**src/rtl/scan_seq_2bit.sv**
```systemverilog
// scan_seq_2bit: 2-bit scan sequencer for a 2-to-4 decoder.
// Each scan slot lasts DIV cycles: BLANK cycles with the decoder disabled,
// then DIV-BLANK cycles with it enabled. The code on {a,b} is stable for the
// whole slot. The sequencer runs continuously after start, or for a single
// slot after step, and ends at a slot boundary when stop is requested.
module scan_seq_2bit #(
  parameter int DIV   = 4,
  parameter int BLANK = 1
) (
  input  logic clk,
  input  logic rst,
  input  logic start,
  input  logic stop,
  input  logic step,
  input  logic dir,
  output logic a,
  output logic b,
  output logic en,
  output logic busy,
  output logic sweep_done
);

  // Slot prescaler spans the whole slot: 0..DIV-1.
  localparam int CW = (DIV > 2) ? $clog2(DIV) : 1;
  localparam logic [CW-1:0] BLANK_LAST = CW'(BLANK - 1);
  localparam logic [CW-1:0] SLOT_LAST  = CW'(DIV - 1);

  typedef enum logic [1:0] {
    S_IDLE  = 2'd0,
    S_BLANK = 2'd1,
    S_SHOW  = 2'd2
  } state_t;

  state_t        state_q, state_d;
  logic [CW-1:0] cnt_q, cnt_d;
  logic [1:0]    code_q, code_d;
  logic          single_q, single_d;
  logic          stop_q, stop_d;
  logic          dir_q, dir_d;      // direction in force for the current slot
  logic          en_q, busy_q, sweep_q, sweep_d;
  logic          stop_seen;

  // Code advance by one position in the requested direction, modulo 4.
  function automatic logic [1:0] next_code(input logic [1:0] c, input logic d);
    return d ? (c - 2'd1) : (c + 2'd1);
  endfunction

  // Next-state logic: slot sequencing, code advance and flag handling.
  always_comb begin
    state_d   = state_q;
    cnt_d     = cnt_q;
    code_d    = code_q;
    single_d  = single_q;
    stop_d    = stop_q;
    dir_d     = dir_q;
    sweep_d   = 1'b0;
    // A stop seen in the final cycle of a slot still ends scanning there.
    stop_seen = stop_q | stop;

    case (state_q)
      S_IDLE: begin
        if (start && !stop) begin
          state_d  = S_BLANK;
          code_d   = dir ? 2'b11 : 2'b00;
          cnt_d    = '0;
          single_d = 1'b0;
          stop_d   = 1'b0;
          dir_d    = dir;
        end else if (step && !start && !stop) begin
          state_d  = S_BLANK;
          code_d   = next_code(code_q, dir);
          cnt_d    = '0;
          single_d = 1'b1;
          stop_d   = 1'b0;
          dir_d    = dir;
        end
      end

      S_BLANK: begin
        stop_d = stop_seen;
        cnt_d  = cnt_q + 1'b1;
        if (cnt_q == BLANK_LAST) begin
          state_d = S_SHOW;
        end
      end

      S_SHOW: begin
        stop_d = stop_seen;
        if (cnt_q == SLOT_LAST) begin
          cnt_d   = '0;
          // Last code of a sweep in the slot's own direction.
          sweep_d = !single_q && (code_q == (dir_q ? 2'b00 : 2'b11));
          if (single_q || stop_seen) begin
            state_d  = S_IDLE;
            single_d = 1'b0;
            stop_d   = 1'b0;
          end else begin
            state_d = S_BLANK;
            code_d  = next_code(code_q, dir);
            dir_d   = dir;
          end
        end else begin
          cnt_d = cnt_q + 1'b1;
        end
      end

      default: begin
        state_d = S_IDLE;
      end
    endcase
  end

  // State and registered outputs; outputs are derived from the next state so
  // they line up with the state register.
  always_ff @(posedge clk) begin
    if (rst) begin
      state_q  <= S_IDLE;
      cnt_q    <= '0;
      code_q   <= 2'b00;
      single_q <= 1'b0;
      stop_q   <= 1'b0;
      dir_q    <= 1'b0;
      en_q     <= 1'b0;
      busy_q   <= 1'b0;
      sweep_q  <= 1'b0;
    end else begin
      state_q  <= state_d;
      cnt_q    <= cnt_d;
      code_q   <= code_d;
      single_q <= single_d;
      stop_q   <= stop_d;
      dir_q    <= dir_d;
      en_q     <= (state_d == S_SHOW);
      busy_q   <= (state_d != S_IDLE);
      sweep_q  <= sweep_d;
    end
  end

  assign a          = code_q[1];
  assign b          = code_q[0];
  assign en         = en_q;
  assign busy       = busy_q;
  assign sweep_done = sweep_q;

endmodule

```
**config.mk**
```make
export PLATFORM = asap7
export DESIGN_NAME = scan_seq_2bit
export DESIGN_NICKNAME = d
export VERILOG_FILES = /design/src/rtl/scan_seq_2bit.sv
export SDC_FILE = /design/constraint.sdc
export NUM_CORES = 1
export LEC_CHECK = 0
export BUFFER_PORTS_ARGS = -buffer_cell BUFx2_ASAP7_75t_R
export CORE_AREA = 0.5 0.5 4.9 5.1
export CORNER = TC
export CTS_BUF_LIST = BUFx8_ASAP7_75t_R
export DETAILED_ROUTE_END_ITERATION = 7
export DIE_AREA = 0 0 5.4 5.6
export GPL_ROUTABILITY_DRIVEN = 0
export GPL_TIMING_DRIVEN = 0
export PLACE_DENSITY = 0.7
export SYNTH_ARGS = -nofsm -noshare
export SYNTH_HDL_FRONTEND = slang
export SYNTH_SLANG_ARGS = --single-unit
```
**constraint.sdc**
```tcl
# times in ps, capacitances in fF
create_clock -name clk -period 500 [get_ports clk]
set_input_delay 100 -clock clk [delete_from_list [all_inputs] [get_ports clk]]
set_output_delay 100 -clock clk [all_outputs]
set_load 5 [all_outputs]
```
==> results.py, run 1 <==
metrics = {
    "synthesis": {
        "synthesis.area_um2": 8.88,
        "synth-seq-area-share_pct": 36.1,
        "yosys_warnings": 1,
        "synth.avg_cell_area_um2": 0.122,
        "synth_fp_nets": 79,
        "synth_cell_type_count": 23,
        "synth_top_flop_cell": "DFFHQNx1",
        "synth-seq-cells": 11,
        "async_reset_ff_share_pct": 0,
        "postSynthCellCount": 73,
    },
    "placed_design": {
        "hpwl_um": 113,
        "portBuffers": 10,
        "dpl.cell_count": 115,
    },
    "pwr": {
        "peakVddDrop_mv": 2.96,
        "pwr-share-comb_pct": 36.1,
        "p_switching_mw": 0.0379,
        "switching_share_pct": 33.6,
        "power_mw": 0.113,
        "internal_power_mw": 0.0750,
        "power_frac_seq_pct": 37.0,
        "leakagePower_nw": 9.37,
        "clock_power_share_pct": 26.9,
        "power_density_nw_per_um2": 10200,
    },
    "routing": {
        "vias": 668,
        "drt_pass1_iterations": 2,
        "route.detailed.drc": 0,
        "final_antenna_net_count": 0,
        "vias_per_cell": 5.61,
        "routedWlPerCell_um": 1.25,
        "drtIter0Drc": 15,
        "drt-total-wl_um": 149,
    },
    "sta": {
        "relSlewSlack_pct": 77.1,
        "finalSetupViolCount": 0,
        "slew_violations": 0,
        "clock_skew_ps": 1.30,
        "rsz0062_at_grt": "false",
        "fmax_ghz": 3.72,
        "final_hold_viol_count": 0,
        "hold-worst-slack_ps": 54.7,
        "min_period_ps": 269,
        "post-route-period-util_pct": 53.8,
        "worst_slew_pin_slew_ps": 73.3,
        "fin_setup_tns_ps": 0,
    },
    "clocking": {
        "htreeDepth": 1,
        "cts_setup_buffers": 0,
        "cts_tree": "built",
        "clock-sinks": 11,
        "cts_hold_buf": 0,
        "cts_resized": 0,
        "clk_pin_slew_ps": 12,
        "clockBufferDepth": 2,
        "cts_buffers": 3,
        "root_buffer": "BUFx8",
        "clk_latency_ps": 43,
    },
    "global_route": {
        "grt_pass1_vias": 642,
        "globalRoutem4Util_pct": 4.51,
        "grt_overflow_total": 0,
        "grt_max_degree": 8,
        "grt_usage_pct": 7.55,
        "use_m2_pct": 14.0,
        "use_m3_pct": 14.8,
        "busiest_layer": "M3",
        "grt_first_pass_wirelength_um": 256,
    },
    "floorplan": {
        "fp.dieW_um": 5.40,
        "io_pins": 11,
        "initial_core_util_pct": 47.6,
        "die_y_um": 5.60,
        "core-area_um2": 18.7,
        "die_area_um2": 30.2,
        "rows": 16,
    },
    "final_layout": {
        "layout-drive-gt1-share_pct": 39.1,
        "stdcell_count": 119,
        "diodes": 0,
        "syn_to_final_growth_pct": 25.1,
        "nets": 94,
        "fillCellCount": 110,
        "postLayoutCoreUtil_pct": 59.5,
    },
    "worst_setup_path": {
        "max_stage_delay_ps": 80,
        "crit_chain": "INVx4, BUFx2",
        "critPathBufInv": 2,
        "arrival_ps": 169,
        "setup.worst_path.class": "reg2out",
        "crit_required_ps": 400,
        "path_delay_family": "flip-flops",
        "crit_fanout": 7,
        "cp_slowest_cell": "DFFHQNx1",
        "startpoint_type": "register",
        "critPathCaptureType": "output pin",
    },
    "hold_path": {
        "holdCritPathClass": "reg2reg",
    },
    "outcome": {
        "outcome": "completed",
    },
    "run": {
        "cap_violations": 0,
    },
}
==> synthesized netlist by cell type, types with 3 or more instances <==
master    number  area [um^2]
AOI21x1        5        0.583
AO21x1         6        0.525
OA21x2         5        0.510
AND3x1         5        0.437
OR3x1          4        0.350
INVx1          9        0.394
DFFHQNx1      11         3.21
OA211x2        5        0.583
NAND2x1        3        0.262
AND2x2         3        0.262
==> cell type report <==
| cell class | instances | area (um^2) | share of cell area (%) |
|---|---|---|---|
| multi-input combinational | 49 | 5.00 | 45.0 |
| sequential | 11 | 3.21 | 28.9 |
| tap | 32 | 0.933 | 8.40 |
| timing repair buffer | 10 | 0.729 | 6.56 |
| inverter | 13 | 0.671 | 6.04 |
| clock buffer | 3 | 0.525 | 4.72 |
| clock inverter | 1 | 0.0437 | 0.394 |
==> kinds of logic after synthesis <==
family | Yosys count | synth area share, %
AND/OR/NAND/NOR | 23 | 24.0
flip-flops | 11 | 36.1
AO/OA/AOI/OAI | 25 | 30.5
XOR/XNOR | 1 | 1.81
buffers and inverters | 13 | 7.55
==> worst register-to-register path, stage by stage, from the launching register on <==
cell	delay (ps)
DFFHQNx1	75
INVx3	18
OA211x2	42
OR4x1	40
OA211x2	37
AOI21x1	13
==> cells in the final DEF (no fill, tap or decap) <==
master / netlist / final
NOR2x1: 1 / 1
OR2x2: 1 / 1
OA21x2: 5 / 5
AO21x2: 1 / 1
AND3x1: 5 / 5
AOI211x1: 1 / 1
DFFHQNx1: 11 / 11
AOI21x1: 5 / 5
INVx1: 9 / 10
OA211x2: 5 / 5
BUFx2: 0 / 10
OR5x1: 1 / 1
OAI21x1: 2 / 2
BUFx8: 0 / 3
NAND2x1: 3 / 3
INVx3: 1 / 1
AND2x2: 3 / 3
AND4x1: 2 / 2
XOR2x2: 1 / 1
AND4x2: 1 / 1
INVx4: 1 / 1
AO21x1: 6 / 6
INVx2: 2 / 2
OR4x1: 2 / 2
OR3x1: 4 / 4
==> path summary, 6_finish.rpt <==
check        cells past startpoint  slack [ps]       start        end
max                              2         231          en         en
min                              1          55      stop_q     stop_q
max reg2reg                      5         263  state_q[0]  code_q[1]
min reg2reg                      1          55      stop_q     stop_q
==> routing by layer <==
layer  vias to the layer above  wire [um]
M1                         286          -
M2                         352         58
M3                          21         75
M4                           9          9
M5                           0          6
M6                           0          0
M7                           -          0
==> registers in the layout, summed over array words and instances (netlist names) <==
signal	count
dir_q	1
code_q	2
en	1
sweep_done	1
cnt_q	2
single_q	1
state_q	1
busy	1
stop_q	1
==> power by group through the flow <==
stage                     registers, mW  clock network [mW]  logic, mW
final                            0.0418              0.0304     0.0408
after global routing             0.0422              0.0320     0.0429
after CTS                        0.0417              0.0307     0.0410
after detailed placement         0.0422                   0     0.0409
after global placement           0.0422                   0     0.0404
after floorplan                  0.0414                   0     0.0350
==> per-stage QoR <==
step / cell area (um^2) / worst slack (ps)
2_1_floorplan: 8.88 / 242
3_3_place_gp: 10.5 / 215
3_5_place_dp: 10.5 / 214
4_1_cts: 11.1 / 231
5_1_grt: 11.1 / 226
6_report: 11.1 / 231
Power figures use the tool's default switching activity.
==> run 2: changes to the inputs <==
--- a/config.mk
+++ b/config.mk
@@ -5,12 +5,13 @@
 export SDC_FILE = /design/constraint.sdc
 export NUM_CORES = 1
 export LEC_CHECK = 0
+export ABC_AREA = 1
 export BUFFER_PORTS_ARGS = -buffer_cell BUFx2_ASAP7_75t_R
-export CORE_AREA = 0.5 0.5 4.9 5.1
+export CORE_AREA = 0.5 0.5 5.3 5.5
 export CORNER = TC
 export CTS_BUF_LIST = BUFx8_ASAP7_75t_R
 export DETAILED_ROUTE_END_ITERATION = 7
-export DIE_AREA = 0 0 5.4 5.6
+export DIE_AREA = 0 0 5.8 6
 export GPL_ROUTABILITY_DRIVEN = 0
 export GPL_TIMING_DRIVEN = 0
 export PLACE_DENSITY = 0.7
==> constraint.sdc (replaced) <==
# times in ps, capacitances in fF
create_clock -name clk -period 280 [get_ports clk]
set_input_delay 56 -clock clk [delete_from_list [all_inputs] [get_ports clk]]
set_output_delay 56 -clock clk [all_outputs]
set_load 5 [all_outputs]
==> run 2 against run 1 <==
  * Power rose by 37%
  * Non-clock buffer count rose by 1
  * Synthesized area rose by 22%
  * First-iteration DRC count rose by 20%
  * Critical path type unchanged
  * Critical endpoint is now b
  * Largest power group unchanged
==> results.py, run 2 <==
metrics = {
    "synthesis": {
        "synthesis.area_um2": 10.8,
        "synth_top_flop_cell": "DFFHQNx1",
        "synth-seq-cells": 11,
        "async_reset_ff_share_pct": 0,
        "synth_top_area_share_pct": 29.7,
        "synth.avg_cell_area_um2": 0.115,
        "synth-seq-area-share_pct": 29.7,
        "synth_cell_type_count": 22,
        "postSynthCellCount": 94,
        "synth_largest_area_cell": "DFFHQNx1",
        "synth_fp_nets": 100,
        "synthTopCellsByArea": "DFFHQNx1, NAND2x1, AOI21x1",
        "yosys_warnings": 1,
        "synth_commonest_cells": "INVx1, NAND2x1, NOR2x1",
    },
    "pwr": {
        "power_mw": 0.155,
        "peakVddDrop_mv": 3.51,
        "power_density_nw_per_um2": 11900,
        "leakagePower_nw": 10.4,
    },
    "placed_design": {
        "dpl.cell_count": 139,
        "portBuffers": 9,
        "hpwl_um": 126,
    },
    "clocking": {
        "clockBufferDepth": 2,
        "cts_hold_buf": 0,
        "clk_pin_slew_ps": 12,
        "clk_latency_ps": 42,
        "cts_setup_buffers": 0,
        "htreeDepth": 1,
        "clock-sinks": 11,
        "cts_buffers": 3,
        "root_buffer": "BUFx8",
        "cts_tree": "built",
        "cts_resized": 0,
    },
    "hold_path": {
        "hold_path_depth": 2,
        "min_to": "code_q[0]",
        "holdCritPathClass": "in2reg",
        "holdCritStartpoint": "rst",
    },
    "sta": {
        "fmax_ghz": 4.49,
        "finalSetupViolCount": 0,
        "final_hold_viol_count": 0,
        "rsz0062_at_grt": "false",
        "slew_violations": 0,
        "relSlewSlack_pct": 77.1,
        "clock_skew_ps": 0.917,
        "min_period_ps": 223,
        "post-route-period-util_pct": 79.5,
        "fin_setup_tns_ps": 0,
        "worst_slew_pin_slew_ps": 73.4,
    },
    "global_route": {
        "grt_usage_pct": 6.32,
        "grt_max_degree": 10,
        "grt_first_pass_wirelength_um": 270,
        "grt_pass1_vias": 717,
        "grt_overflow_total": 0,
    },
    "routing": {
        "drt_pass1_iterations": 2,
        "routedWlPerCell_um": 1.03,
        "drtIter0Drc": 18,
        "route.detailed.drc": 0,
        "vias_per_cell": 4.94,
        "final_antenna_net_count": 0,
        "vias": 707,
        "drt-total-wl_um": 148,
    },
    "floorplan": {
        "die_area_um2": 34.8,
        "fp.dieW_um": 5.80,
        "die_y_um": 6,
        "io_pins": 11,
        "initial_core_util_pct": 46.8,
        "rows": 18,
        "core-area_um2": 23.1,
    },
    "final_layout": {
        "syn_to_final_growth_pct": 21.1,
        "stdcell_count": 143,
        "postLayoutCoreUtil_pct": 56.6,
        "nets": 114,
        "layout.cells.most_common_list": "INVx1, NAND2x1, NOR2x1",
        "layout-drive-gt1-share_pct": 25.2,
        "largestRegisters": "cnt_q (2), code_q (2)",
        "diodes": 0,
        "final_common_cell": "INVx1",
    },
    "run": {
        "cap_violations": 0,
    },
    "worst_setup_path": {
        "r2r_cells": 6,
        "ff2ff_setup_slack_ps": 59,
        "critPathCaptureType": "output pin",
        "crit_fanout": 4,
        "setup.worst_path.class": "reg2out",
        "crit_required_ps": 224,
        "startpoint_type": "register",
        "r2r-end": "busy",
        "arrival_ps": 167,
        "r2r_start": "state_q[0]",
    },
    "outcome": {
        "outcome": "completed",
    },
}
## run 2: cell count changes after synthesis, sizes merged, moves of 3 or more
cell   change
AOI21      +4
OA21       -3
NAND2     +14
OA211      -5
OR3        -3
INV        +6
OAI21      +5
NOR2      +13
AO21       -6
## run 2: per-stage QoR
step	area (um^2)	setup slack, ps	hold WS, ps
after floorplan	10.8	65.9	66.1
after global placement	12.5	52.8	69.6
after detailed placement	12.5	53.2	71.6
after CTS	13.1	56.4	42.4
after global routing	13.1	48.4	44.7
final	13.1	57.4	42.7
## run 2: layout make-up
cell class / instances / area (um^2)
Buffer: 2 / 0.219
Sequential cell: 11 / 3.21
Fill cell: 134 / 10.0
Timing Repair Buffer: 9 / 0.656
Clock buffer: 3 / 0.525
Clock inverter: 1 / 0.0437
Tap cell: 36 / 1.05
Multi-Input combinational cell: 62 / 6.44
Inverter: 19 / 0.933
## run 2: worst max-delay path by stage
stage / start / slack, ps / cells after the start / endpoint
floorplan: state_q[0] / 66 / 7 / code_q[0]
global placement: state_q[0] / 53 / 6 / busy
detailed placement: state_q[0] / 53 / 6 / busy
CTS: code_q[0] / 56 / 2 / b
global route: state_q[0] / 48 / 7 / code_q[0]
finish: code_q[0] / 57 / 2 / b
## run 2: worst max-delay path, cell delays in order, from the launching register on
cell,delay (ps)
DFFHQNx1,65
INVx1,26
BUFx2,33
## run 2: power breakdown
group	total, mW	switching, mW	internal, mW
clock network	0.0542	0.0173	0.0369
registers	0.0576	0.00441	0.0532
logic	0.0434	0.0273	0.0161
total	0.155	0.0490	0.106
## run 2: cells by family (layout without fill, tap and decap cells)
group,after synthesis,count (layout),share of synthesized area (%)
simple gates,41,41,36.8
compound gates,20,20,21.3
xor+xnor,1,1,1.48
flops,11,11,29.7
buf+inv,21,34,10.7
## run 2: layer usage
| layer | vias to the layer above | wire [um] | global-route usage (%) |
|---|---|---|---|
| M4 | 8 | 10 | 1.57 |
| M1 | 316 | - | - |
| M6 | 0 | 0 | 0 |
| M2 | 355 | 62 | 14.0 |
| M7 | - | 0 | 0 |
| M5 | 0 | 7 | 4.00 |
| M3 | 28 | 67 | 11.7 |
==> run 3: changes to the inputs <==
--- a/config.mk
+++ b/config.mk
@@ -14,7 +14,7 @@
 export DIE_AREA = 0 0 5.8 6
 export GPL_ROUTABILITY_DRIVEN = 0
 export GPL_TIMING_DRIVEN = 0
-export PLACE_DENSITY = 0.7
+export PLACE_DENSITY = 0.72
 export SYNTH_ARGS = -nofsm -noshare
 export SYNTH_HDL_FRONTEND = slang
 export SYNTH_SLANG_ARGS = --single-unit
==> constraint.sdc (replaced) <==
# times in ps, capacitances in fF
create_clock -name clk -period 200 [get_ports clk]
set_input_delay 40 -clock clk [delete_from_list [all_inputs] [get_ports clk]]
set_output_delay 40 -clock clk [all_outputs]
set_load 5 [all_outputs]
==> run 3 against run 2 <==
  * The run now ends with setup timing unresolved
  * Clock skew rose by 0.42 ps
  * Power is 45% higher
  * Final area is 6.2% higher
  * Routed wire length up 6.1%
  * Critical endpoint is now code_q[0]
  * Largest cell class unchanged
  * Largest power group unchanged
  * Highest routed layer unchanged
==> results.py, run 3 (synthesis gave the netlist of run 2 again) <==
metrics = {
    "outcome": {
        "outcome": "complete, but fails checks",
        "violations": "setup timing",
    },
    "worst_setup_path": {
        "r2r_start": "state_q[0]",
        "r2r-end": "code_q[0]",
        "r2r_cells": 7,
        "setup.worst_path.class": "reg2reg",
        "crit_required_ps": 230,
        "crit_fanout": 5,
        "startpoint_type": "register",
        "arrival_ps": 233,
        "critPathCaptureType": "register",
        "ff2ff_setup_slack_ps": -4,
    },
    "final_layout": {
        "nets": 121,
        "postLayoutCoreUtil_pct": 60.2,
        "largestRegisters": "cnt_q (2), code_q (2)",
        "diodes": 0,
        "final_common_cell": "NAND2x1",
        "syn_to_final_growth_pct": 28.6,
        "layout.cells.most_common_list": "NAND2x1, INVx1, NOR2x1, DFFHQNx1",
        "stdcell_count": 150,
        "layout-drive-gt1-share_pct": 34.2,
    },
    "floorplan": {
        "rows": 18,
        "die_y_um": 6,
        "core-area_um2": 23.1,
        "io_pins": 11,
        "initial_core_util_pct": 46.8,
        "die_area_um2": 34.8,
        "fp.dieW_um": 5.80,
    },
    "pwr": {
        "power_density_nw_per_um2": 16100,
        "pwr-share-comb_pct": 30.5,
        "power_frac_seq_pct": 35.7,
        "internal_power_mw": 0.153,
        "peakVddDrop_mv": 6.02,
        "p_switching_mw": 0.0711,
        "clock_power_share_pct": 33.8,
        "leakagePower_nw": 12.0,
        "switching_share_pct": 31.7,
    },
    "routing": {
        "vias": 765,
        "drtIter0Drc": 3,
        "final_antenna_net_count": 0,
        "drt_pass1_iterations": 2,
        "route.detailed.drc": 0,
        "routedWlPerCell_um": 1.05,
        "vias_per_cell": 5.10,
        "drt-total-wl_um": 157,
    },
    "clocking": {
        "cts_buffers": 3,
        "clk_latency_ps": 43,
        "clock-sinks": 11,
        "cts_tree": "built",
        "clockBufferDepth": 2,
        "root_buffer": "BUFx8",
        "htreeDepth": 1,
        "clk_pin_slew_ps": 12,
    },
    "global_route": {
        "grt_overflow_total": 0,
        "busiest_layer": "M2",
        "use_m2_pct": 13.4,
        "grt_pass1_vias": 712,
        "globalRoutem4Util_pct": 1.45,
        "grt_first_pass_wirelength_um": 279,
        "grt_max_degree": 10,
        "grt_usage_pct": 6.36,
        "use_m3_pct": 13.0,
    },
    "hold_path": {
        "holdCritStartpoint": "rst",
        "hold_path_depth": 2,
        "min_to": "code_q[0]",
        "holdCritPathClass": "in2reg",
    },
    "sta": {
        "relSlewSlack_pct": 81.5,
        "post-route-period-util_pct": 102,
        "finalSetupViolCount": 3,
        "clock_skew_ps": 1.34,
        "final_hold_viol_count": 0,
        "worst_slew_pin_slew_ps": 59.2,
        "setup_ws_ps": -3.78,
        "slew_violations": 0,
        "min_period_ps": 204,
        "hold-worst-slack_ps": 26.6,
        "fmax_ghz": 4.91,
        "rsz0062_at_grt": "true",
    },
    "placed_design": {
        "hpwl_um": 124,
        "pre_cts_ws_ps": -19.7,
        "portBuffers": 9,
        "dpl.cell_count": 139,
    },
    "run": {
        "cap_violations": 0,
    },
}
==> run 3: changes by cell type in the layout (fill, tap and decap cells not counted), moves of 2 or more <==
cell,before,now
NOR2x1,12,10
BUFx3,0,7
INVx2,2,4
INVx1,16,14
NOR2x2,2,4
==> run 3: metal layers <==
layer	vias up	wire length (um)
M6	0	0
M2	398	64
M4	10	9
M5	0	6
M1	330	-
M7	-	0
M3	27	77
==> run 3: area by class of cell <==
class	instances	area, um^2
buffer	2	0.219
sequential	11	3.22
inverter	19	0.962
fill	126	9.20
clock inverter	1	0.0437
multi-input combinational	62	6.56
tap	36	1.05
clock buffer	3	0.525
timing repair buffer	16	1.31
==> run 3: worst max path at each step <==
| stage | slack [ps] | cells past startpoint | end | from |
|---|---|---|---|---|
| 6_report | -4 | 7 | code_q[0] | state_q[0] |
| 5_1_grt | -11 | 7 | dir_q | state_q[0] |
| 4_1_cts | -6 | 7 | code_q[0] | state_q[0] |
| 3_5_place_dp | -20 | 7 | code_q[0] | state_q[0] |
| 3_3_place_gp | -20 | 7 | code_q[0] | state_q[0] |
| 2_1_floorplan | -11 | 7 | code_q[0] | state_q[0] |
==> run 3: metrics by stage <==
| stage | instance area (um^2) | total power, mW | setup TNS (ps) |
|---|---|---|---|
| detailed placement | 12.5 | 0.144 | -102 |
| global placement | 12.5 | 0.143 | -99.5 |
| finish | 13.9 | 0.224 | -10.1 |
| global route | 13.9 | 0.231 | -41.4 |
| CTS | 13.6 | 0.223 | -16.8 |
| floorplan | 10.8 | 0.134 | -39.9 |
==> run 3: timing repair <==
| item | CTS | global route |
|---|---|---|
| pin swaps | 3 | 3 |
| hold buffers | 0 | 0 |
| hold endpoints to repair | 0 | 0 |
| gates resized for setup | 3 | 3 |
| setup endpoints to repair | 9 | 9 |
| setup buffers | 5 | 2 |
==> run 3: worst max-delay path, stage by stage, from the launching register on <==
cell and delay, ps:
DFFHQNx2 76, INVx3 16, NOR2x2 15, NAND2x2 17, INVx2 14, AOI21x1 23, NAND2x1 16, AOI21x1 12
==> run 3: power groups by stage <==
stage          combinational (mW)  clock [mW]  sequential, mW
2_1_floorplan              0.0525           0          0.0819
6_report                   0.0684      0.0757          0.0802
3_5_place_dp               0.0611           0          0.0825
3_3_place_gp               0.0607           0          0.0824
5_1_grt                    0.0717      0.0790          0.0805
4_1_cts                    0.0668      0.0760          0.0802
